This run uses the ASAP7 PDK with modified .lib files. The gates' delay, capacitance and power values were changed, so the results differ from those of the original ASAP7. The other PDK files (.lef, .gds, wire RC) are unchanged.

`src/rtl/clock_display_scan_pkg.sv`:
```
// Shared constants for the HH:MM 7-segment scanner: segment patterns, digit slots, digit count.
// CLOCK_DISP_SECONDS_EN widens the scan to HH:MM:SS (six digits).
package clock_disp_pkg;

  // Segment order is {g,f,e,d,c,b,a}, active-high.
  localparam logic [6:0] SEG_BLANK = 7'b0000000;
  localparam logic [6:0] SEG_DASH  = 7'b1000000;
  localparam logic [6:0] SEG_DIGIT [0:9] = '{
    7'b0111111, 7'b0000110, 7'b1011011, 7'b1001111, 7'b1100110,
    7'b1101101, 7'b1111101, 7'b0000111, 7'b1111111, 7'b1101111
  };

  localparam logic [2:0] DIG_HT = 3'd0;
  localparam logic [2:0] DIG_HU = 3'd1;
  localparam logic [2:0] DIG_MT = 3'd2;
  localparam logic [2:0] DIG_MU = 3'd3;
  localparam logic [2:0] DIG_ST = 3'd4;
  localparam logic [2:0] DIG_SU = 3'd5;

  function automatic int ndig();
`ifdef CLOCK_DISP_SECONDS_EN
    return 6;
`else
    return 4;
`endif
  endfunction

  localparam int NDIG = ndig();

  function automatic logic [6:0] seg_of(input logic [3:0] d);
    if (d > 4'd9) return SEG_DASH;
    return SEG_DIGIT[d];
  endfunction

endpackage

```
`src/rtl/clock_display_scan_bin2bcd_60.sv`:
```
// Binary 0..59 to two BCD digits by compare-subtract; flags values above 59.
module bin2bcd_60 (
  input  logic [5:0] bin,
  output logic [2:0] tens,
  output logic [3:0] units,
  output logic       invalid
);

  always_comb begin
    invalid = (bin > 6'd59);
    tens    = 3'd0;
    units   = bin[3:0];
    if (bin >= 6'd50) begin
      tens  = 3'd5;
      units = 4'(bin - 6'd50);
    end else if (bin >= 6'd40) begin
      tens  = 3'd4;
      units = 4'(bin - 6'd40);
    end else if (bin >= 6'd30) begin
      tens  = 3'd3;
      units = 4'(bin - 6'd30);
    end else if (bin >= 6'd20) begin
      tens  = 3'd2;
      units = 4'(bin - 6'd20);
    end else if (bin >= 6'd10) begin
      tens  = 3'd1;
      units = 4'(bin - 6'd10);
    end
  end

endmodule

```
`src/rtl/clock_display_scan.sv`:
```
// Time-multiplexed HH:MM scanner for a 7-segment display with frame-synchronous input snapshot.
// Define CLOCK_DISP_SECONDS_EN to add the two seconds digits (HH:MM:SS).
module clock_display_scan
  import clock_disp_pkg::*;
#(
  parameter int REFRESH_DIV    = 1024,
  parameter bit SEG_ACTIVE_LOW = 1'b0
) (
  input  logic            clk,
  input  logic            rst,
  input  logic            ena,
  input  logic [3:0]      hours,
  input  logic [5:0]      minutes,
  input  logic [5:0]      seconds,
  input  logic            am_pm,
  output logic [6:0]      seg,
  output logic            dp,
  output logic [NDIG-1:0] digit_sel
);

  localparam logic [15:0] CNT_LAST = 16'(REFRESH_DIV - 1);
  localparam logic [2:0]  IDX_LAST = 3'(NDIG - 1);
  localparam logic [6:0]  SEG_OFF  = {7{SEG_ACTIVE_LOW}};

  logic [15:0] refresh_cnt;
  logic [2:0]  digit_idx;
  logic [3:0]  snap_hr;
  logic [5:0]  snap_min;
  logic        snap_pm;
  logic        sec_even;

  logic [2:0] hr_tens, min_tens;
  logic [3:0] hr_units, min_units;
  logic       hr_inv, min_inv, hr_bad;
  logic [6:0] cur_seg;
  logic       cur_dp;

  bin2bcd_60 u_hr  (.bin({2'b00, snap_hr}), .tens(hr_tens),  .units(hr_units),  .invalid(hr_inv));
  bin2bcd_60 u_min (.bin(snap_min),         .tens(min_tens), .units(min_units), .invalid(min_inv));

  assign hr_bad = (snap_hr == 4'd0) || (snap_hr > 4'd12) || hr_inv;

`ifdef CLOCK_DISP_SECONDS_EN
  logic [5:0] snap_sec;
  logic [2:0] sec_tens;
  logic [3:0] sec_units;
  logic       sec_inv;
  bin2bcd_60 u_sec (.bin(snap_sec), .tens(sec_tens), .units(sec_units), .invalid(sec_inv));
  assign sec_even = ~snap_sec[0];
`else
  // Only the seconds LSB is kept: it drives the colon blink.
  logic snap_sec0;
  logic unused_sec;
  assign unused_sec = ^seconds[5:1];
  assign sec_even   = ~snap_sec0;
`endif

  always_comb begin
    cur_seg = SEG_BLANK;
    cur_dp  = 1'b0;
    case (digit_idx)
      DIG_HT: cur_seg = hr_bad ? SEG_DASH :
                        (hr_tens == 3'd0) ? SEG_BLANK : seg_of({1'b0, hr_tens});
      DIG_HU: begin
        cur_seg = hr_bad ? SEG_DASH : seg_of(hr_units);
        cur_dp  = sec_even;
      end
      DIG_MT: cur_seg = min_inv ? SEG_DASH : seg_of({1'b0, min_tens});
      DIG_MU: begin
        cur_seg = min_inv ? SEG_DASH : seg_of(min_units);
`ifdef CLOCK_DISP_SECONDS_EN
        cur_dp  = sec_even;
`else
        cur_dp  = snap_pm;
`endif
      end
`ifdef CLOCK_DISP_SECONDS_EN
      DIG_ST: cur_seg = sec_inv ? SEG_DASH : seg_of({1'b0, sec_tens});
      DIG_SU: begin
        cur_seg = sec_inv ? SEG_DASH : seg_of(sec_units);
        cur_dp  = snap_pm;
      end
`endif
      default: begin
        cur_seg = SEG_BLANK;
        cur_dp  = 1'b0;
      end
    endcase
  end

  always_ff @(posedge clk) begin
    if (rst) begin
      refresh_cnt <= '0;
      digit_idx   <= '0;
      snap_hr     <= 4'd12;
      snap_min    <= '0;
      snap_pm     <= 1'b0;
`ifdef CLOCK_DISP_SECONDS_EN
      snap_sec    <= '0;
`else
      snap_sec0   <= 1'b0;
`endif
      digit_sel   <= '0;
      seg         <= SEG_OFF;
      dp          <= SEG_ACTIVE_LOW;
    end else if (!ena) begin
      digit_sel <= '0;
      seg       <= SEG_OFF;
      dp        <= SEG_ACTIVE_LOW;
    end else begin
      // Digit is dark in the first and last cycle of its slot to avoid ghosting.
      digit_sel <= (refresh_cnt == '0 || refresh_cnt == CNT_LAST) ? '0 : NDIG'(1) << digit_idx;
      seg       <= cur_seg ^ SEG_OFF;
      dp        <= cur_dp ^ SEG_ACTIVE_LOW;
      if (refresh_cnt == CNT_LAST) begin
        refresh_cnt <= '0;
        if (digit_idx == IDX_LAST) begin
          digit_idx <= '0;
          snap_hr   <= hours;
          snap_min  <= minutes;
          snap_pm   <= am_pm;
`ifdef CLOCK_DISP_SECONDS_EN
          snap_sec  <= seconds;
`else
          snap_sec0 <= seconds[0];
`endif
        end else begin
          digit_idx <= digit_idx + 3'd1;
        end
      end else begin
        refresh_cnt <= refresh_cnt + 16'd1;
      end
    end
  end

endmodule

```
`config.mk`:
```
export PLATFORM = asap7
export DESIGN_NAME = clock_display_scan
export DESIGN_NICKNAME = d
export VERILOG_FILES = /design/src/rtl/clock_display_scan_pkg.sv /design/src/rtl/clock_display_scan_bin2bcd_60.sv /design/src/rtl/clock_display_scan.sv
export SDC_FILE = /design/constraint.sdc
export NUM_CORES = 1
export LEC_CHECK = 0
export BUFFER_PORTS_ARGS = -buffer_cell BUFx2_ASAP7_75t_R
export CAP_MARGIN = 40
export CORE_UTILIZATION = 60
export CORNER = TC
export CTS_CLUSTER_SIZE = 20
export DETAILED_ROUTE_END_ITERATION = 6
export HOLD_SLACK_MARGIN = 2.0
export PLACE_DENSITY = 0.82
export SLEW_MARGIN = 20
export SYNTH_ARGS = -nofsm -noshare
export SYNTH_HDL_FRONTEND = slang
export SYNTH_SLANG_ARGS = --single-unit
export TC_NLDM_LIB_FILES = /design/modified/asap7sc7p5t_AO_RVT_TT_nldm_211120.lib /design/modified/asap7sc7p5t_INVBUF_RVT_TT_nldm_220122.lib /design/modified/asap7sc7p5t_OA_RVT_TT_nldm_211120.lib /design/modified/asap7sc7p5t_SIMPLE_RVT_TT_nldm_211120.lib /design/modified/asap7sc7p5t_SEQ_RVT_TT_nldm_220123.lib
```
`constraint.sdc`:
```
# times in ps, capacitances in fF
create_clock -name clk -period 815 [get_ports clk]
set_clock_uncertainty 5 [all_clocks]
set_input_delay 81.5 -clock clk [delete_from_list [all_inputs] [get_ports clk]]
set_output_delay 81.5 -clock clk [all_outputs]
set_load 1 [all_outputs]
```
`asap7_excerpts/config.mk`:
```
# From asap7/config.mk (excerpt)
# The design's config.mk overrides what is set with ?=.
export DONT_USE_CELLS          = *x1p*_ASAP7* *xp*_ASAP7*
export DONT_USE_CELLS          += SDF* ICG*
export MIN_ROUTING_LAYER       ?= M2
export MIN_CLK_ROUTING_LAYER   ?= M4
export MAX_ROUTING_LAYER       ?= M7
```
`asap7_excerpts/tech.lef`:
```
# From asap7/lef/asap7_tech_1x_201209.lef (excerpt)
LAYER M2
  TYPE ROUTING ;
  DIRECTION HORIZONTAL ;
  WIDTH 0.018 ;
  PITCH 0.045 0.036 ;
END M2
LAYER M3
  TYPE ROUTING ;
  DIRECTION VERTICAL ;
  PITCH 0.036 ;
  WIDTH 0.018 ;
END M3
LAYER M4
  TYPE ROUTING ;
  DIRECTION HORIZONTAL ;
  PITCH 0.048 ;
  WIDTH 0.024 ;
END M4
LAYER M5
  TYPE ROUTING ;
  DIRECTION VERTICAL ;
  PITCH 0.048 ;
  WIDTH 0.024 ;
END M5
LAYER M6
  TYPE ROUTING ;
  DIRECTION HORIZONTAL ;
  PITCH 0.064 ;
  WIDTH 0.032 ;
END M6
LAYER M7
  TYPE ROUTING ;
  DIRECTION VERTICAL ;
  PITCH 0.064 ;
  WIDTH 0.032 ;
  TYPE ROUTING ;
  DIRECTION VERTICAL ;
END M7
# From asap7/lef/asap7sc7p5t_28_R_1x_220121a.lef (excerpt)
SITE asap7sc7p5t
  CLASS CORE ;
  SIZE 0.054 BY 0.270 ;
END asap7sc7p5t
```
`asap7_excerpts/setRC.tcl`:
```
# From asap7/setRC.tcl (excerpt)
# kohm/um and fF/um, for estimates until the routed wires are extracted.
set_layer_rc -layer M2 -resistance 4.62311E-02 -capacitance 1.84542E-01
set_layer_rc -layer M3 -resistance 3.63251E-02 -capacitance 1.53955E-01
set_layer_rc -layer M4 -resistance 2.03083E-02 -capacitance 1.89434E-01
set_layer_rc -layer M5 -resistance 1.93005E-02 -capacitance 1.71593E-01
set_layer_rc -layer M6 -resistance 1.18619E-02 -capacitance 1.76146E-01
set_layer_rc -layer M7 -resistance 1.25311E-02 -capacitance 1.47030E-01
set_wire_rc -signal -resistance 3.23151E-02 -capacitance 1.73323E-01
set_wire_rc -clock -resistance 5.13971E-02 -capacitance 1.44549E-01
```
`asap7_excerpts/modified/cells.lib`:
```
/* Modified .lib (not the original ASAP7 values) */
/* Excerpt of the modified library that the flow read. It holds, for a selection of cell families,
   the type with the most total area after synthesis of the first run. It also covers part of the
   worst setup path after synthesis of the first run. Some of that path's arcs have their delay
   table, with only the index points near the path's slews and loads. Of an arc's conditions, only
   those that set its delay on the path are kept. Further tables are examples, with their first few
   index points only. All files have the units and conditions of the first. Everything else is left
   out. */
/* /design/modified/asap7sc7p5t_AO_RVT_TT_nldm_211120.lib (modified) */
library (asap7sc7p5t_AO_RVT_TT_nldm_211120) {
  delay_model : table_lookup;
  capacitive_load_unit (1,ff);
  leakage_power_unit : "1pW";
  time_unit : "1ps";
  voltage_unit : "1V";
  nom_voltage : 0.7;
  lu_table_template (delay_template_7x7_x1) {
    variable_1 : input_net_transition;
    variable_2 : total_output_net_capacitance;
  }
  cell (AO21x1_ASAP7_75t_R) {
    area : 0.08748;
    leakage_power () {
      value : 60.6665;
    }
    pin (Y) {
      direction : output;
      function : "(A1 * A2) + (B)";
      timing () {
        related_pin : "A1";
        timing_sense : positive_unate;
        timing_type : combinational;
        cell_rise (delay_template_7x7_x1) {
          index_1 ("5, 10, 20");
          index_2 ("0.72, 1.44");
          values ( \
            "14.4725, 17.3131", \
            "15.4342, 18.2734", \
            "17.2006, 20.0428" \
          );
        }
      }
    }
    pin (A1) {
      direction : input;
      capacitance : 0.539344;
      rise_capacitance : 0.539344;
      fall_capacitance : 0.531055;
    }
    pin (A2) {
      direction : input;
      capacitance : 0.552919;
      rise_capacitance : 0.552919;
      fall_capacitance : 0.552522;
    }
    pin (B) {
      direction : input;
      capacitance : 0.553615;
      rise_capacitance : 0.547575;
      fall_capacitance : 0.553615;
    }
  }
}
/* /design/modified/asap7sc7p5t_INVBUF_RVT_TT_nldm_220122.lib (modified) */
library (asap7sc7p5t_INVBUF_RVT_TT_nldm_211120) {
  lu_table_template (delay_template_7x7_x1) {
    variable_1 : input_net_transition;
    variable_2 : total_output_net_capacitance;
  }
  cell (BUFx2_ASAP7_75t_R) {
    area : 0.0729;
    leakage_power () {
      value : 54.5704;
    }
    pin (Y) {
      direction : output;
      function : "A";
    }
    pin (A) {
      direction : input;
      capacitance : 0.406052;
      rise_capacitance : 0.406052;
      fall_capacitance : 0.406015;
    }
  }
  cell (BUFx6f_ASAP7_75t_R) {
    area : 0.1458;
    pin (Y) {
      direction : output;
      function : "A";
      timing () {
        related_pin : "A";
        timing_sense : positive_unate;
        timing_type : combinational;
        cell_fall (delay_template_7x7_x1) {
          index_1 ("10, 20");
          index_2 ("2.88, 5.76, 11.52");
          values ( \
            "24.937, 28.11, 33.4221", \
            "29.9772, 33.1052, 38.4178" \
          );
        }
      }
    }
    pin (A) {
      direction : input;
      capacitance : 0.914181;
      rise_capacitance : 0.913284;
      fall_capacitance : 0.914181;
    }
  }
  cell (INVx1_ASAP7_75t_R) {
    area : 0.04374;
    leakage_power () {
      value : 40.927;
    }
    pin (Y) {
      direction : output;
      function : "!A";
    }
    pin (A) {
      direction : input;
      capacitance : 0.489743;
      rise_capacitance : 0.489743;
      fall_capacitance : 0.489521;
    }
  }
  cell (INVx3_ASAP7_75t_R) {
    area : 0.0729;
    pin (Y) {
      direction : output;
      function : "!A";
      timing () {
        related_pin : "A";
        timing_sense : negative_unate;
        timing_type : combinational;
        cell_fall (delay_template_7x7_x1) {
          index_1 ("10, 20");
          index_2 ("1.44, 2.88");
          values ( \
            "7.65244, 9.9313", \
            "9.97942, 13.0755" \
          );
        }
      }
    }
    pin (A) {
      direction : input;
      capacitance : 1.39582;
      rise_capacitance : 1.39493;
      fall_capacitance : 1.39582;
    }
  }
}
/* /design/modified/asap7sc7p5t_OA_RVT_TT_nldm_211120.lib (modified) */
library (asap7sc7p5t_OA_RVT_TT_nldm_211120) {
  lu_table_template (delay_template_7x7_x1) {
    variable_1 : input_net_transition;
    variable_2 : total_output_net_capacitance;
  }
  power_lut_template (power_template_7x7_x1) {
    variable_1 : input_transition_time;
    variable_2 : total_output_net_capacitance;
  }
  cell (OA211x2_ASAP7_75t_R) {
    area : 0.11664;
    leakage_power () {
      value : 64.9629;
    }
    pin (Y) {
      direction : output;
      function : "(A1 * B * C) + (A2 * B * C)";
      timing () {
        related_pin : "A1";
        timing_sense : positive_unate;
        timing_type : combinational;
        cell_rise (delay_template_7x7_x1) {
          index_1 ("5, 10");
          index_2 ("1.44, 2.88");
          values ( \
            "27.8726, 32.3084", \
            "29.3655, 33.8069" \
          );
        }
      }
      internal_power () {
        related_pin : "C";
        when : "(!A1 * A2 * B)";
        rise_power (power_template_7x7_x1) {
          index_1 ("5, 10");
          index_2 ("1.44, 2.88, 5.76");
          values ( \
            "0.202521, 0.209173, 0.217672", \
            "0.200399, 0.207201, 0.216285" \
          );
        }
      }
    }
    pin (A1) {
      direction : input;
      capacitance : 0.536901;
      rise_capacitance : 0.531435;
      fall_capacitance : 0.536901;
    }
    pin (A2) {
      direction : input;
      capacitance : 0.568599;
      rise_capacitance : 0.568316;
      fall_capacitance : 0.568599;
    }
    pin (B) {
      direction : input;
      capacitance : 0.433193;
      rise_capacitance : 0.433193;
      fall_capacitance : 0.426304;
    }
    pin (C) {
      direction : input;
      capacitance : 0.444899;
      rise_capacitance : 0.444899;
      fall_capacitance : 0.435442;
    }
  }
}
/* /design/modified/asap7sc7p5t_SIMPLE_RVT_TT_nldm_211120.lib (modified) */
library (asap7sc7p5t_SIMPLE_RVT_TT_nldm_211120) {
  lu_table_template (delay_template_7x7_x1) {
    variable_1 : input_net_transition;
    variable_2 : total_output_net_capacitance;
  }
  power_lut_template (power_template_7x7_x1) {
    variable_1 : input_transition_time;
    variable_2 : total_output_net_capacitance;
  }
  cell (AND2x4_ASAP7_75t_R) {
    area : 0.1458;
    pin (Y) {
      direction : output;
      function : "(A * B)";
      timing () {
        related_pin : "B";
        timing_sense : positive_unate;
        timing_type : combinational;
        cell_rise (delay_template_7x7_x1) {
          index_1 ("5, 10, 20");
          index_2 ("2.88, 5.76");
          values ( \
            "23.1577, 27.6126", \
            "25.0218, 29.4613", \
            "28.9876, 33.4158" \
          );
        }
      }
    }
    pin (A) {
      direction : input;
      capacitance : 1.03305;
      rise_capacitance : 1.03305;
      fall_capacitance : 1.01014;
    }
    pin (B) {
      direction : input;
      capacitance : 0.996281;
      rise_capacitance : 0.995305;
      fall_capacitance : 0.996281;
    }
  }
  cell (AND3x1_ASAP7_75t_R) {
    area : 0.08748;
    leakage_power () {
      value : 52.3952;
    }
    pin (Y) {
      direction : output;
      function : "(A * B * C)";
    }
    pin (A) {
      direction : input;
      capacitance : 0.595653;
      rise_capacitance : 0.594993;
      fall_capacitance : 0.595653;
    }
    pin (B) {
      direction : input;
      capacitance : 0.558545;
      rise_capacitance : 0.558545;
      fall_capacitance : 0.546512;
    }
    pin (C) {
      direction : input;
      capacitance : 0.557813;
      rise_capacitance : 0.557813;
      fall_capacitance : 0.54467;
    }
  }
  cell (MAJx2_ASAP7_75t_R) {
    area : 0.13122;
    leakage_power () {
      value : 110.119;
    }
    pin (Y) {
      direction : output;
      function : "(A * B) + (A * C) + (B * C)";
      timing () {
        related_pin : "A";
        timing_sense : positive_unate;
        timing_type : combinational;
        cell_rise (delay_template_7x7_x1) {
          index_1 ("5, 10, 20");
          index_2 ("1.44, 2.88");
          values ( \
            "24.4233, 28.7571", \
            "26.0858, 30.411", \
            "29.7314, 34.0397" \
          );
        }
      }
    }
    pin (A) {
      direction : input;
      capacitance : 0.603594;
      rise_capacitance : 0.603227;
      fall_capacitance : 0.603594;
    }
    pin (B) {
      direction : input;
      capacitance : 1.13899;
      rise_capacitance : 1.12996;
      fall_capacitance : 1.13899;
    }
    pin (C) {
      direction : input;
      capacitance : 0.9686;
      rise_capacitance : 0.9686;
      fall_capacitance : 0.96776;
    }
  }
  cell (NAND2x1_ASAP7_75t_R) {
    area : 0.08748;
    leakage_power () {
      value : 72.076;
    }
    pin (Y) {
      direction : output;
      function : "(!A) + (!B)";
      timing () {
        related_pin : "A";
        timing_sense : negative_unate;
        timing_type : combinational;
        cell_rise (delay_template_7x7_x1) {
          index_1 ("5, 10, 20");
          index_2 ("0.72, 1.44, 2.88");
          values ( \
            "11.1035, 14.2752, 20.4614", \
            "12.939, 16.2148, 22.3803", \
            "16.8532, 20.0673, 26.3093" \
          );
        }
      }
      internal_power () {
        related_pin : "B";
        rise_power (power_template_7x7_x1) {
          index_1 ("5, 10");
          index_2 ("0.72, 1.44");
          values ( \
            "0.122154, 0.127013", \
            "0.117348, 0.121155" \
          );
        }
      }
    }
    pin (A) {
      direction : input;
      capacitance : 0.831754;
      rise_capacitance : 0.831754;
      fall_capacitance : 0.801336;
    }
    pin (B) {
      direction : input;
      capacitance : 0.831878;
      rise_capacitance : 0.830628;
      fall_capacitance : 0.831878;
    }
  }
  cell (NOR2x1_ASAP7_75t_R) {
    area : 0.08748;
    leakage_power () {
      value : 32.8251;
    }
    pin (Y) {
      direction : output;
      function : "(!A * !B)";
      timing () {
        related_pin : "A";
        timing_sense : negative_unate;
        timing_type : combinational;
        cell_rise (delay_template_7x7_x1) {
          index_1 ("5, 10, 20");
          index_2 ("0.72, 1.44, 2.88");
          values ( \
            "13.4844, 17.5607, 25.5911", \
            "15.669, 19.7775, 27.8496", \
            "19.1375, 23.7092, 31.8246" \
          );
        }
      }
    }
    pin (A) {
      direction : input;
      capacitance : 0.931265;
      rise_capacitance : 0.896281;
      fall_capacitance : 0.931265;
    }
    pin (B) {
      direction : input;
      capacitance : 0.945977;
      rise_capacitance : 0.945977;
      fall_capacitance : 0.94368;
    }
  }
  cell (OR3x1_ASAP7_75t_R) {
    area : 0.08748;
    leakage_power () {
      value : 46.4297;
    }
    pin (Y) {
      direction : output;
      function : "(A) + (B) + (C)";
    }
    pin (A) {
      direction : input;
      capacitance : 0.502783;
      rise_capacitance : 0.502783;
      fall_capacitance : 0.501;
    }
    pin (B) {
      direction : input;
      capacitance : 0.470103;
      rise_capacitance : 0.460482;
      fall_capacitance : 0.470103;
    }
    pin (C) {
      direction : input;
      capacitance : 0.470346;
      rise_capacitance : 0.459827;
      fall_capacitance : 0.470346;
    }
  }
  cell (OR4x1_ASAP7_75t_R) {
    area : 0.10206;
    pin (Y) {
      direction : output;
      function : "(A) + (B) + (C) + (D)";
      timing () {
        related_pin : "D";
        timing_sense : positive_unate;
        timing_type : combinational;
        cell_fall (delay_template_7x7_x1) {
          index_1 ("10, 20, 40, 80");
          index_2 ("0.72, 1.44, 2.88");
          values ( \
            "31.6551, 35.064, 40.6062", \
            "33.2212, 36.6476, 42.1893", \
            "36.0874, 39.5039, 45.0174", \
            "40.2009, 43.7241, 49.4563" \
          );
        }
      }
    }
    pin (A) {
      direction : input;
      capacitance : 0.506749;
      rise_capacitance : 0.506749;
      fall_capacitance : 0.503623;
    }
    pin (B) {
      direction : input;
      capacitance : 0.469077;
      rise_capacitance : 0.459913;
      fall_capacitance : 0.469077;
    }
    pin (C) {
      direction : input;
      capacitance : 0.46561;
      rise_capacitance : 0.456475;
      fall_capacitance : 0.46561;
    }
    pin (D) {
      direction : input;
      capacitance : 0.482147;
      rise_capacitance : 0.471573;
      fall_capacitance : 0.482147;
    }
  }
  cell (XNOR2x2_ASAP7_75t_R) {
    area : 0.16038;
    leakage_power () {
      value : 94.6148;
    }
    pin (Y) {
      direction : output;
      function : "(A * B) + (!A * !B)";
    }
    pin (A) {
      direction : input;
      capacitance : 0.81703;
      rise_capacitance : 0.81345;
      fall_capacitance : 0.81703;
    }
    pin (B) {
      direction : input;
      capacitance : 0.789892;
      rise_capacitance : 0.789892;
      fall_capacitance : 0.702047;
    }
  }
  cell (XOR2x2_ASAP7_75t_R) {
    area : 0.16038;
    pin (Y) {
      direction : output;
      function : "(A * !B) + (!A * B)";
      timing () {
        related_pin : "B";
        timing_sense : negative_unate;
        timing_type : combinational;
        when : "A";
        cell_rise (delay_template_7x7_x1) {
          index_1 ("5, 10, 20");
          index_2 ("1.44, 2.88");
          values ( \
            "38.7161, 43.2265", \
            "40.7871, 45.2979", \
            "44.9099, 49.4201" \
          );
        }
      }
    }
    pin (A) {
      direction : input;
      capacitance : 0.773503;
      rise_capacitance : 0.704883;
      fall_capacitance : 0.773503;
    }
    pin (B) {
      direction : input;
      capacitance : 0.816506;
      rise_capacitance : 0.816506;
      fall_capacitance : 0.810043;
    }
  }
}
/* /design/modified/asap7sc7p5t_SEQ_RVT_TT_nldm_220123.lib (modified) */
library (asap7sc7p5t_SEQ_RVT_TT_nldm_220123) {
  lu_table_template (delay_template_7x7) {
    variable_1 : input_net_transition;
    variable_2 : total_output_net_capacitance;
  }
  power_lut_template (passive_power_template_7x1) {
    variable_1 : input_transition_time;
  }
  cell (DFFHQNx1_ASAP7_75t_R) {
    area : 0.2916;
    leakage_power () {
      value : 128.653;
    }
    pin (QN) {
      direction : output;
      function : "IQN";
      timing () {
        related_pin : "CLK";
        timing_sense : non_unate;
        timing_type : rising_edge;
        cell_rise (delay_template_7x7) {
          index_1 ("5, 10, 20");
          index_2 ("0.72, 1.44, 2.88");
          values ( \
            "47.3545, 52.2761, 60.2918", \
            "49.0974, 54.0246, 62.0421", \
            "52.3883, 57.3169, 65.3335" \
          );
        }
      }
    }
    pin (CLK) {
      direction : input;
      capacitance : 0.436757;
      rise_capacitance : 0.43651;
      fall_capacitance : 0.436757;
      internal_power () {
        when : "(!D * !QN)";
        fall_power (passive_power_template_7x1) {
          index_1 ("5, 10");
          values ( \
            "0.573837, 0.570405" \
          );
        }
      }
    }
    pin (D) {
      direction : input;
      capacitance : 0.514116;
      rise_capacitance : 0.514116;
      fall_capacitance : 0.51125;
    }
    ff (IQN,IQNN) {
      clocked_on : "CLK";
      next_state : "!D";
    }
  }
}
```
# results with the modified .lib
* Cells and area after synthesis of the first run, for the excerpt's cell types
** Instances and area
- DFFHQNx1 :: count 43, total area 12.539 µm²
- NAND2x1 :: count 37, total area 3.237 µm²
- OA211x2 :: count 23, total area 2.683 µm²
- AND3x1 :: count 29, total area 2.537 µm²
- AO21x1 :: count 29, total area 2.537 µm²
- OR3x1 :: count 24, total area 2.100 µm²
- INVx1 :: count 34, total area 1.487 µm²
- NOR2x1 :: count 17, total area 1.487 µm²
- BUFx2 :: count 16, total area 1.166 µm²
- OR4x1 :: count 8, total area 0.816 µm²
- XNOR2x2 :: count 5, total area 0.802 µm²
- XOR2x2 :: count 3, total area 0.481 µm²
- BUFx6f :: count 3, total area 0.437 µm²
- AND2x4 :: count 1, total area 0.146 µm²
- MAJx2 :: count 1, total area 0.131 µm²
- INVx3 :: count 1, total area 0.073 µm²
- types not in the excerpt (20) :: count 93, total area 10.002 µm²
- all cells :: count 367, total area 42.661 µm²

* Worst setup path after synthesis of the first run, arc by arc
OpenSTA, ideal clock, no wires.
** Start of the path
- Kind :: input-to-reg
- Arrival at the input port :: 81.5 ps
** Arcs
- BUFx6f :: pins A to Y, edges rise to rise, input transition 0.0 ps, output load 4.67 fF, cell delay 20.4 ps, output arrival 101.9 ps
- INVx3 :: pins A to Y, edges rise to fall, input transition 15.8 ps, output load 2.15 fF, cell delay 10.3 ps, output arrival 112.2 ps
- OR5x1 :: pins A to Y, edges fall to fall, input transition 10.7 ps, output load 0.91 fF, cell delay 32.7 ps, output arrival 145.0 ps
- BUFx6f :: pins A to Y, edges fall to fall, input transition 14.9 ps, output load 4.82 fF, cell delay 29.5 ps, output arrival 174.5 ps
- OR4x1 :: pins C to Y, edges fall to fall, input transition 14.4 ps, output load 2.33 fF, cell delay 38.7 ps, output arrival 213.2 ps
- OR4x1 :: pins D to Y, edges fall to fall, input transition 21.2 ps, output load 1.36 fF, cell delay 36.4 ps, output arrival 249.6 ps
- XOR2x2 :: pins B to Y, edges fall to rise, input transition 15.8 ps, output load 1.00 fF, cell delay 41.8 ps, output arrival 291.4 ps
- AND2x4 :: pins B to Y, edges rise to rise, input transition 12.9 ps, output load 0.51 fF, cell delay 22.5 ps, output arrival 313.9 ps
** End of the path
- Arrival :: 313.9 ps
- Required time :: 791.3 ps
- Slack :: 477.4 ps

# results with the modified .lib
==> impl_metrics.py, run 1 <==
metrics = {
    "yosys": {
        "ys_warn_count": 1,
        "syn_inst": 367,
        "synth_ff_type": "DFFHQNx1",
        "async_reset_ff_share_pct": 0,
        "yosysSeqAreaShare_pct": 29.39,
        "synth_area_sq_um": 42.66,
        "yosysUniqueCellTypes": 36,
        "avgSynthCellArea_sq_um": 0.1162,
        "yosys_register_bits": 43,
        "synth_fp_nets": 387,
    },
    "clock_tree": {
        "cts_tree": "done",
        "htreeDepth": 2,
        "cts_buffer_depth": 2,
        "clk_latency_ps": 79,
        "cts.clk_slew.worst_paths_ps": 57,
        "postCtsSetupRepairBufs": 0,
        "cts_buffers": 5,
        "hold_buffers": 0,
        "ctsResizeCount": 0,
        "cts-root-buf": "BUFx2",
        "clock-sinks": 43,
    },
    "detailed_routing": {
        "wl_m2_microns": 302,
        "dr_wl_m4_microns": 84,
        "wirelength_microns": 733,
        "avgViaCountPerCell": 7.427,
        "m3WireLength_microns": 333,
        "post_drt_wl_per_cell_microns": 1.709,
        "ant_nets": 0,
        "drtIter0Drc": 115,
        "drcViolationCount": 0,
        "vias": 3186,
        "drt-pass1-iter-count": 2,
    },
    "timing": {
        "final_max_slew_viol_count": 0,
        "worstMarginPinSlew_ps": 230.9,
        "finalSetupTns_ps": 0,
        "fmax_ghz": 2.597,
        "relSlewSlack_pct": 27.86,
        "rsz0062_at_grt": "false",
        "hold_slack_ps": 24.00,
        "fin_crit_ps": 385.1,
        "setup_viol": 0,
        "hold_viol": 0,
        "period_share_pct": 47.25,
    },
    "final_layout": {
        "multi_input_comb_area_sq_um": 25.35,
        "area_growth_pct": 4.136,
        "final-seq-area_sq_um": 12.54,
        "drive_above_1_share_pct": 29.81,
        "diodes": 0,
        "fillCellCount": 393,
        "final_cells": 429,
        "fin_nets": 388,
    },
    "floorplan": {
        "die_w_microns": 10.43,
        "rows": 30,
        "die_area_sq_um": 108.8,
        "core_region_area_sq_um": 67.80,
        "dieHeight_microns": 10.43,
        "ioPinCount": 32,
        "start_util_pct": 62.92,
    },
    "place": {
        "port_buffers": 26,
        "place_hpwl_microns": 515.6,
        "post-place-cells": 421,
        "routabilityCongestion": 0.5712,
    },
    "critical_path": {
        "worstSetupEndpointType": "flop",
        "critPathArrivalTime_ps": 447,
        "cp-start-kind": "flop",
        "worst-setup-path-type": "reg -> reg",
        "slowest_delay_ps": 149,
        "reg2reg_from": "snap_min[2]$_SDFFE_PP0P_",
        "cp-startpoint": "snap_min[2]$_SDFFE_PP0P_",
        "rrSetupSlack_ps": 430,
        "crit_chain": "NOR2x1, AND3x1, OR4x1, INVx1, OR3x1, AO32x1",
        "critPathSlowestCell": "DFFHQNx1",
        "cp_max_fo": 24,
        "cp.required_ps": 877,
    },
    "worst_hold_path": {
        "min_path_type": "in -> reg",
        "hold_start": "rst",
    },
    "outcome": {
        "outcome": "finished clean",
    },
    "global_routing": {
        "grt-ovfl-total": 0,
        "grt.total_usage_pct": 8.266,
        "grt_max_degree": 31,
        "grt_pass1_vias": 2707,
        "grt_pass1_wl_microns": 1216,
    },
    "run": {
        "drv_cap": 0,
    },
    "pwr": {
        "peakVddDrop_mv": 0.7263,
        "p_per_area_nw_per_um2": 2295,
        "p_leak_uw": 0.02380,
    },
}
synth_stat cells (2+ instances only):
| library cell | count | area (sq um) |
|---|---|---|
| AND2x2 | 11 | 0.9623 |
| AND3x1 | 29 | 2.537 |
| AND4x1 | 9 | 0.9185 |
| AO21x1 | 29 | 2.537 |
| AO221x1 | 4 | 0.5832 |
| AO32x1 | 9 | 1.050 |
| AOI21x1 | 3 | 0.3499 |
| BUFx2 | 16 | 1.166 |
| BUFx3 | 8 | 0.6998 |
| BUFx4f | 4 | 0.4666 |
| BUFx6f | 3 | 0.4374 |
| DFFHQNx1 | 43 | 12.54 |
| INVx1 | 34 | 1.487 |
| INVx2 | 3 | 0.1750 |
| NAND2x1 | 37 | 3.237 |
| NOR2x1 | 17 | 1.487 |
| OA211x2 | 23 | 2.683 |
| OA21x2 | 15 | 1.531 |
| OAI21x1 | 5 | 0.5832 |
| OR2x2 | 11 | 0.9623 |
| OR3x1 | 24 | 2.100 |
| OR4x1 | 8 | 0.8165 |
| OR5x1 | 2 | 0.2333 |
| XNOR2x1 | 2 | 0.3499 |
| XNOR2x2 | 5 | 0.8019 |
| XOR2x2 | 3 | 0.4811 |
layer usage:
layer | part of all wire, % | track usage, %
M2 | 41 | 21.00
M3 | 45 | 15.23
M4 | 11 | 2.180
M5 | 1.6 | 1.806
M6 | 0 | 0
M7 | 0 | 0
report_power, final:
| group | total, uW | switching [uW] | internal [uW] | leakage [uW] |
|---|---|---|---|---|
| Combinational | 4.25 | 2.16 | 2.08 | 0.0180 |
| Sequential | 63.0 | 0.515 | 62.5 | 0.00527 |
| Clock | 34.7 | 20.5 | 14.2 | 0.000537 |
area by class of cell:
cell class,instances,share of cell area (%)
clock buffer,7,1.871
clock inverter,1,0.7220
tap,60,3.938
multi-input combinational,254,57.07
timing repair buffer,26,4.266
sequential,43,28.22
inverter,38,3.905
critical path, delay by kind of cell (launching register included):
kind	cells	cell delay (ps)
buffers and inverters	1	11
flip-flops	1	149
AND/OR/NAND/NOR	4	184
AO/OA/AOI/OAI	1	21
sequential cells by signal, indices dropped and copies added (netlist names):
| register | cells |
|---|---|
| refresh_cnt | 16 |
| seg | 7 |
| snap_min | 6 |
| digit_sel | 4 |
| snap_hr | 4 |
| digit_idx | 3 |
| dp | 1 |
| snap_pm | 1 |
| snap_sec0 | 1 |
cell usage in the layout (no fill, tap or decap), types with 2 or more instances in the layout:
master	instances
OR4x1	8
XNOR2x2	5
INVx2	3
AND2x2	11
OR2x2	11
AO32x1	9
AND3x1	29
OA211x2	23
AO221x1	4
NAND2x1	37
XNOR2x1	2
XOR2x2	3
AO21x1	29
DFFHQNx1	43
OR5x1	2
OA21x2	15
OAI21x1	5
AND4x1	9
NOR2x1	17
AOI21x1	3
INVx1	34
BUFx2	31
OR3x1	24
through the flow:
step | utilization [%] | cell area, sq um | worst slack, ps | total power, uW
final | 65.53 | 44.43 | 429.9 | 101.9
after global routing | 65.53 | 44.43 | 419.4 | 104.0
after CTS | 65.53 | 44.43 | 435.2 | 102.1
after detailed placement | 63.83 | 43.27 | 421.9 | 70.09
after global placement | 63.83 | 43.27 | 421.4 | 70.06
after floorplan | - | 42.66 | 477.4 | 69.12
worst paths after layout:
| kind | endpoint | cells past startpoint |
|---|---|---|
| worst max-delay path | seg[3]$_SDFF_PP0_ | 6 |
| worst min-delay path | snap_hr[3]$_SDFFE_PP1P_ | 2 |
| worst max register to register | seg[3]$_SDFF_PP0_ | 6 |
| worst min register to register | refresh_cnt[14]$_SDFFE_PP0P_ | 2 |
logic make-up (layout without fill, tap and decap cells):
family	count (synthesis)	count (layout)	synth area share, %
and+or+nand+nor	153	153	32.81
AOI/OAI and AO/OA	90	90	22.49
buffers and inverters	70	72	11.18
DFF	43	43	29.39
xor gates and xnor gates	10	10	3.828
adders and majority gates	1	1	0.3076
Power figures use the tool's default switching activity.
==> inputs of run 2 (changes only) <==
ABC_AREA = 1   (was not set)
CORE_UTILIZATION = 53   (was 60)
PLACE_DENSITY = 0.78   (was 0.82)
clock period = 320 ps   (was 815 ps; I/O delays follow)
# results with the modified .lib
==> run 2 against run 1 <==
Against the previous run: the run now ends with setup timing unresolved; fmax up 19%; worst setup slack worse by 430 ps; die area up 1.3%; synthesized cell count down 6.0%; count of clock-buffer cells in the layout down 1; first-iteration DRC count down 44%; global-route usage down 0.87 points; critical endpoint unchanged; largest cell class unchanged; highest routed layer unchanged.
==> impl_metrics.py, run 2 <==
metrics = {
    "detailed_routing": {
        "post_drt_wl_per_cell_microns": 1.316,
        "drcViolationCount": 0,
        "avgViaCountPerCell": 6.045,
        "ant_nets": 0,
        "vias": 2926,
        "drtIter0Drc": 64,
        "wirelength_microns": 637,
        "drt-pass1-iter-count": 3,
    },
    "floorplan": {
        "dieHeight_microns": 10.50,
        "start_util_pct": 54.34,
        "die_area_sq_um": 110.3,
        "core_region_area_sq_um": 70.51,
        "die_w_microns": 10.50,
        "rows": 31,
        "ioPinCount": 32,
    },
    "final_layout": {
        "layout_commonest_cell": "INVx1",
        "fillCellCount": 369,
        "final-seq-area_sq_um": 12.57,
        "fin_nets": 441,
        "drive_above_1_share_pct": 35.07,
        "largest-register": "refresh_cnt",
        "multi_input_comb_area_sq_um": 21.04,
        "final_cell_mix": "INVx1, BUFx2, DFFHQNx1",
        "diodes": 0,
        "final_area_sq_um": 46.51,
        "largest_registers": "refresh_cnt x16, seg x7, snap_min x6",
        "largest_reg_flops": 16,
        "area_growth_pct": 21.39,
    },
    "yosys": {
        "synth_area_sq_um": 38.32,
        "ys_warn_count": 1,
        "async_reset_ff_share_pct": 0,
        "synthTopCellsByCount": "INVx1, DFFHQNx1, NAND2x1, AO21x1, AOI21x1",
        "avgSynthCellArea_sq_um": 0.1111,
        "yosys_register_bits": 43,
        "synth_most_common_cell": "INVx1",
        "synth_top_area_share_pct": 32.72,
        "synth_top_area_cell": "DFFHQNx1",
        "yosysSeqAreaShare_pct": 32.72,
        "netlist_top_cells_area": "DFFHQNx1, NAND2x1, AOI21x1",
        "synth_ff_type": "DFFHQNx1",
        "syn_inst": 345,
        "synth_fp_nets": 365,
        "yosysUniqueCellTypes": 28,
    },
    "timing": {
        "final_max_slew_viol_count": 0,
        "setup_viol": 6,
        "fin_crit_ps": 323.1,
        "rsz0062_at_grt": "true",
        "fmax_ghz": 3.095,
        "worstMarginPinSlew_ps": 170.5,
        "period_share_pct": 101.0,
        "relSlewSlack_pct": 46.72,
        "worst_slack_ps": -3.099,
        "hold_viol": 0,
    },
    "critical_path": {
        "cp-startpoint": "snap_min[5]$_SDFFE_PP0P_",
        "cp.required_ps": 375,
        "worstSetupEndpointType": "flop",
        "critPathArrivalTime_ps": 378,
        "reg2reg_from": "snap_min[5]$_SDFFE_PP0P_",
        "slowest_delay_ps": 85,
        "worst-setup-path-type": "reg -> reg",
        "cp-start-kind": "flop",
        "crit_chain": "BUFx3, OA21x2, NAND2x1, AOI21x1, XOR2x2, INVx3, NAND2x2, AOI21x1, OR2x2, AOI21x1",
        "critPathSlowestCell": "DFFHQNx2",
        "cp_max_fo": 6,
        "crit_top_cell": "AOI21x1",
    },
    "clock_tree": {
        "cts-root-buf": "BUFx2",
        "cts.clk_slew.worst_paths_ps": 57,
        "clk_latency_ps": 79,
        "cts_buffers": 5,
        "cts_tree": "done",
        "htreeDepth": 2,
        "cts_buffer_depth": 2,
        "clock-sinks": 43,
    },
    "worst_hold_path": {
        "hold_start": "rst",
        "min_path_type": "in -> reg",
    },
    "place": {
        "place_area_sq_um": 42.37,
        "pre_cts_slack_ps": -0.5131,
        "routabilityCongestion": 0.5454,
        "port_buffers": 26,
        "place_hpwl_microns": 478.4,
    },
    "global_routing": {
        "grt_pass1_wl_microns": 1090,
        "grt_max_degree": 19,
        "grt_pass1_vias": 2692,
        "grt-ovfl-total": 0,
        "grt.total_usage_pct": 7.394,
    },
    "run": {
        "drv_cap": 0,
    },
    "pwr": {
        "p_leak_uw": 0.02638,
        "report.power.total_uw": 246.0,
        "peakVddDrop_mv": 1.761,
        "p_per_area_nw_per_um2": 5290,
    },
    "outcome": {
        "failed_checks": "setup timing",
        "outcome": "finished, violations left",
    },
}
[run 2: cell types whose count changed in the layout (fill, tap and decap cells not counted), moves of 5 or more]
cell and change:
AND2x2 -6, INVx1 +29, BUFx2 +24, AND4x1 -9
BUFx3 +33, OA21x2 +8, AOI21x1 +27, XNOR2x2 -5
OR2x2 -8, OA211x2 -21, NAND2x2 +8, AND3x1 -18
AO32x1 -7
[run 2: final cells by class]
| cell class | instances | area share (%) |
|---|---|---|
| multi-input combinational | 213 | 45.24 |
| tap | 62 | 3.887 |
| clock inverter | 2 | 0.3762 |
| inverter | 70 | 6.928 |
| clock buffer | 6 | 1.003 |
| sequential | 43 | 27.02 |
| timing repair buffer | 88 | 15.55 |
[run 2: worst paths after layout]
check                                       to  slack, ps  cells after the start
setup reg to reg             seg[3]$_SDFF_PP0_         -3                     10
setup / recovery             seg[3]$_SDFF_PP0_         -3                     10
hold / removal    refresh_cnt[15]$_SDFFE_PP0P_          4                      5
hold reg to reg   refresh_cnt[14]$_SDFFE_PP0P_         51                      1
[run 2: through the flow]
step / utilization, % / hold WS, ps / cells / setup TNS (ps)
6_report: 65.96 / 4.126 / 484 / -13.32
5_1_grt: 65.96 / 3.437 / 484 / -67.99
4_1_cts: 65.10 / 4.264 / 479 / -10.63
3_5_place_dp: 60.09 / 52.68 / 440 / -0.6145
3_3_place_gp: 60.09 / 52.35 / 440 / 0
2_1_floorplan: - / 39.12 / 345 / 0
[run 2: what timing repair did]
action                                  in CTS  in global routing
hold endpoints to repair                    20                  0
endpoints found under the setup margin       6                 10
resized for setup                           11                  4
pin swaps                                   17                 13
hold buffers                                24                  0
setup buffers                                7                  5
[run 2: power by group]
part	switching, uW	total [uW]	internal, uW
Clock	49.4	68.8	19.4
Combinational	8.73	18.2	9.43
Sequential	0.404	159	159
Total	58.5	246	187
[run 2: worst max-delay path: cells and delay by family (launching register included)]
family	cells	cell delay, ps
XOR/XNOR	1	48
AND/OR/NAND/NOR	3	54
flip-flops	1	85
AO/OA/AOI/OAI	4	55
buffers and inverters	2	57
[run 2: per-layer routing]
layer / track usage, % / routed length, microns / vias to the layer above
M5: 1.797 / 10 / 0
M2: 17.40 / 279 / 1536
M1: - / - / 1266
M7: 0 / 0 / -
M6: 0 / 0 / 0
M4: 2.608 / 52 / 10
M3: 14.20 / 294 / 114
[run 2: cell families after synthesis]
kind of cell	count (synthesis)	share of synthesized area (%)
XOR/XNOR	1	0.4186
AND/OR/NAND/NOR	118	27.82
buffers and inverters	89	13.58
flip-flops	43	32.72
AO/OA/AOI/OAI	94	25.46
==> inputs of run 3 (changes only) <==
BUFFER_PORTS_ARGS = -buffer_cell BUFx4_ASAP7_75t_R   (was -buffer_cell BUFx2_ASAP7_75t_R)
CAP_MARGIN = 20   (was 40)
PLACE_DENSITY = not set   (was 0.78)
PLACE_DENSITY_LB_ADDON = 0.1   (was not set)
# results with the modified .lib
==> run 3 against run 2 <==
Against the previous run: core utilization grew 1.3 points; clock power up 22%; global-route usage fell by 0.14 points; first-iteration DRC count is 20% higher; routed wire length shrank 2.2%; non-clock buffer count did not move; the run still ends with setup timing unresolved; sequential power barely moved; fmax decreased by 0.89%; via count shrank 2.9%; sequential share of layout area fell by 0.53 points.
==> impl_metrics.py, run 3 (same netlist as run 2, synthesis figures left out) <==
metrics = {
    "outcome": {
        "outcome": "finished, violations left",
        "failed_checks": "setup timing",
    },
    "timing": {
        "worstMarginPinSlew_ps": 169.0,
        "fin_crit_ps": 326.0,
        "setup_viol": 2,
        "hold_slack_ps": 11.29,
        "fmax_ghz": 3.068,
        "final_max_slew_viol_count": 0,
        "relSlewSlack_pct": 47.20,
        "hold_viol": 0,
        "period_share_pct": 101.9,
        "rsz0062_at_grt": "true",
        "worst_slack_ps": -5.988,
        "finalSetupTns_ps": -10.76,
    },
    "critical_path": {
        "worstSetupEndpointType": "flop",
        "cp_max_fo": 5,
        "critPathArrivalTime_ps": 381,
        "cp.required_ps": 375,
        "critPathSlowestCell": "DFFHQNx1",
        "cp-start-kind": "flop",
        "worst-setup-path-type": "reg -> reg",
        "crit_chain": "NAND2x2, INVx4, NAND2x2, AO21x1, NAND2x1, AOI21x1, XOR2x2, BUFx6f, NAND2x2, AOI21x1, OR2x2, AOI21x1",
        "slowest_delay_ps": 82,
    },
    "clock_tree": {
        "cts.clk_slew.worst_paths_ps": 60,
        "clk_latency_ps": 80,
        "cts_buffers": 5,
        "cts_tree": "done",
        "cts-root-buf": "BUFx2",
        "clock-sinks": 43,
        "htreeDepth": 2,
        "cts_buffer_depth": 2,
    },
    "floorplan": {
        "dieHeight_microns": 10.50,
        "die_w_microns": 10.50,
        "rows": 31,
        "die_area_sq_um": 110.3,
        "start_util_pct": 54.34,
        "ioPinCount": 32,
        "core_region_area_sq_um": 70.51,
    },
    "final_layout": {
        "largest_registers": "refresh_cnt x16, seg x7, snap_min x6",
        "final_cell_mix": "INVx1, DFFHQNx1, NAND2x1",
        "diodes": 0,
        "fillCellCount": 403,
        "largest-register": "refresh_cnt",
        "area_growth_pct": 23.82,
        "fin_nets": 441,
        "layout_commonest_cell": "INVx1",
        "drive_above_1_share_pct": 34.36,
        "final_cells": 484,
        "largest_reg_flops": 16,
    },
    "place": {
        "place_hpwl_microns": 483.8,
        "post-place-cells": 440,
        "port_buffers": 26,
        "routabilityCongestion": 0.5412,
    },
    "detailed_routing": {
        "wirelength_microns": 623,
        "wl_m2_microns": 284,
        "avgViaCountPerCell": 5.872,
        "vias": 2842,
        "drtIter0Drc": 77,
        "drt-pass1-iter-count": 3,
        "ant_nets": 0,
        "drcViolationCount": 0,
        "m3WireLength_microns": 281,
        "dr_wl_m4_microns": 48,
        "post_drt_wl_per_cell_microns": 1.287,
    },
    "worst_hold_path": {
        "min_path_type": "in -> reg",
    },
    "pwr": {
        "peakVddDrop_mv": 1.609,
        "p_leak_uw": 0.02728,
        "p_sw_uw": 61.45,
        "power.internal_uw": 200.9,
        "pwr-share-seq_pct": 60.7,
        "swShare_pct": 23.42,
        "p_per_area_nw_per_um2": 5531,
        "pwr-share-clk_pct": 31.9,
        "p_comb_share_pct": 7.4,
    },
    "global_routing": {
        "m4_usage_pct": 2.278,
        "grt.total_usage_pct": 7.257,
        "use_m3_pct": 13.30,
        "grt_pass1_wl_microns": 1068,
        "grt_max_degree": 19,
        "use_m2_pct": 18.32,
        "busiest_layer": "M2",
        "grt-ovfl-total": 0,
        "grt_pass1_vias": 2579,
    },
    "run": {
        "drv_cap": 0,
    },
}
run 3: metal layers:
| layer | part of all wire, % | vias to the layer above |
|---|---|---|
| M1 | - | 1266 |
| M3 | 45 | 106 |
| M6 | 0 | 0 |
| M5 | 1.4 | 0 |
| M2 | 46 | 1462 |
| M7 | 0 | - |
| M4 | 7.7 | 8 |
run 3: power by group through the flow:
stage,registers (uW),clock network [uW],logic [uW]
2_1_floorplan,167,0,9.84
3_3_place_gp,166,0,15.4
3_5_place_dp,166,0,15.5
4_1_cts,159,84.7,18.8
5_1_grt,159,89.8,20.6
6_report,159,83.7,19.5
run 3: metrics by stage:
stage | instance area, sq um | total power, uW | util [%] | worst slack (ps)
2_1_floorplan | 38.32 | 176.4 | - | 1.539
3_3_place_gp | 43.19 | 181.9 | 61.25 | 1.204
3_5_place_dp | 43.19 | 182.0 | 61.25 | -3.020
4_1_cts | 46.70 | 262.8 | 66.23 | -6.899
5_1_grt | 47.44 | 269.7 | 67.29 | -16.40
6_report | 47.44 | 262.4 | 67.29 | -5.988
run 3: final timing paths:
check             cells past startpoint                         start                            to  slack (ps)
setup / recovery                     12      snap_min[5]$_SDFFE_PP0P_             seg[0]$_SDFF_PP0_          -6
hold / removal                        3                           ena   refresh_cnt[0]$_SDFFE_PP0P_          11
setup reg to reg                     12      snap_min[5]$_SDFFE_PP0P_             seg[0]$_SDFF_PP0_          -6
hold reg to reg                       1  refresh_cnt[14]$_SDFFE_PP0P_  refresh_cnt[14]$_SDFFE_PP0P_          51
run 3: critical path, delay by kind of cell (launching register included):
| family | cells | cell delay [ps] |
|---|---|---|
| buffers and inverters | 2 | 47 |
| XOR/XNOR | 1 | 39 |
| AO/OA/AOI/OAI | 4 | 47 |
| flip-flops | 1 | 82 |
| AND/OR/NAND/NOR | 5 | 85 |
run 3: what timing repair did:
action,CTS,global route
endpoints found under the hold margin,20,2
hold buffers,22,2
setup buffers,7,5
setup endpoints to repair,6,15
pin swaps,17,11
resized for setup,10,4
run 3: area by class of cell:
type	instances	area [sq um]	share of cell area [%]
Clock buffer	6	0.6853	1.444
Clock inverter	2	0.1895	0.3995
Inverter	70	3.222	6.792
Multi-Input combinational cell	213	20.86	43.98
Sequential cell	43	12.57	26.49
Tap cell	62	1.808	3.811
Timing Repair Buffer	88	8.106	17.09
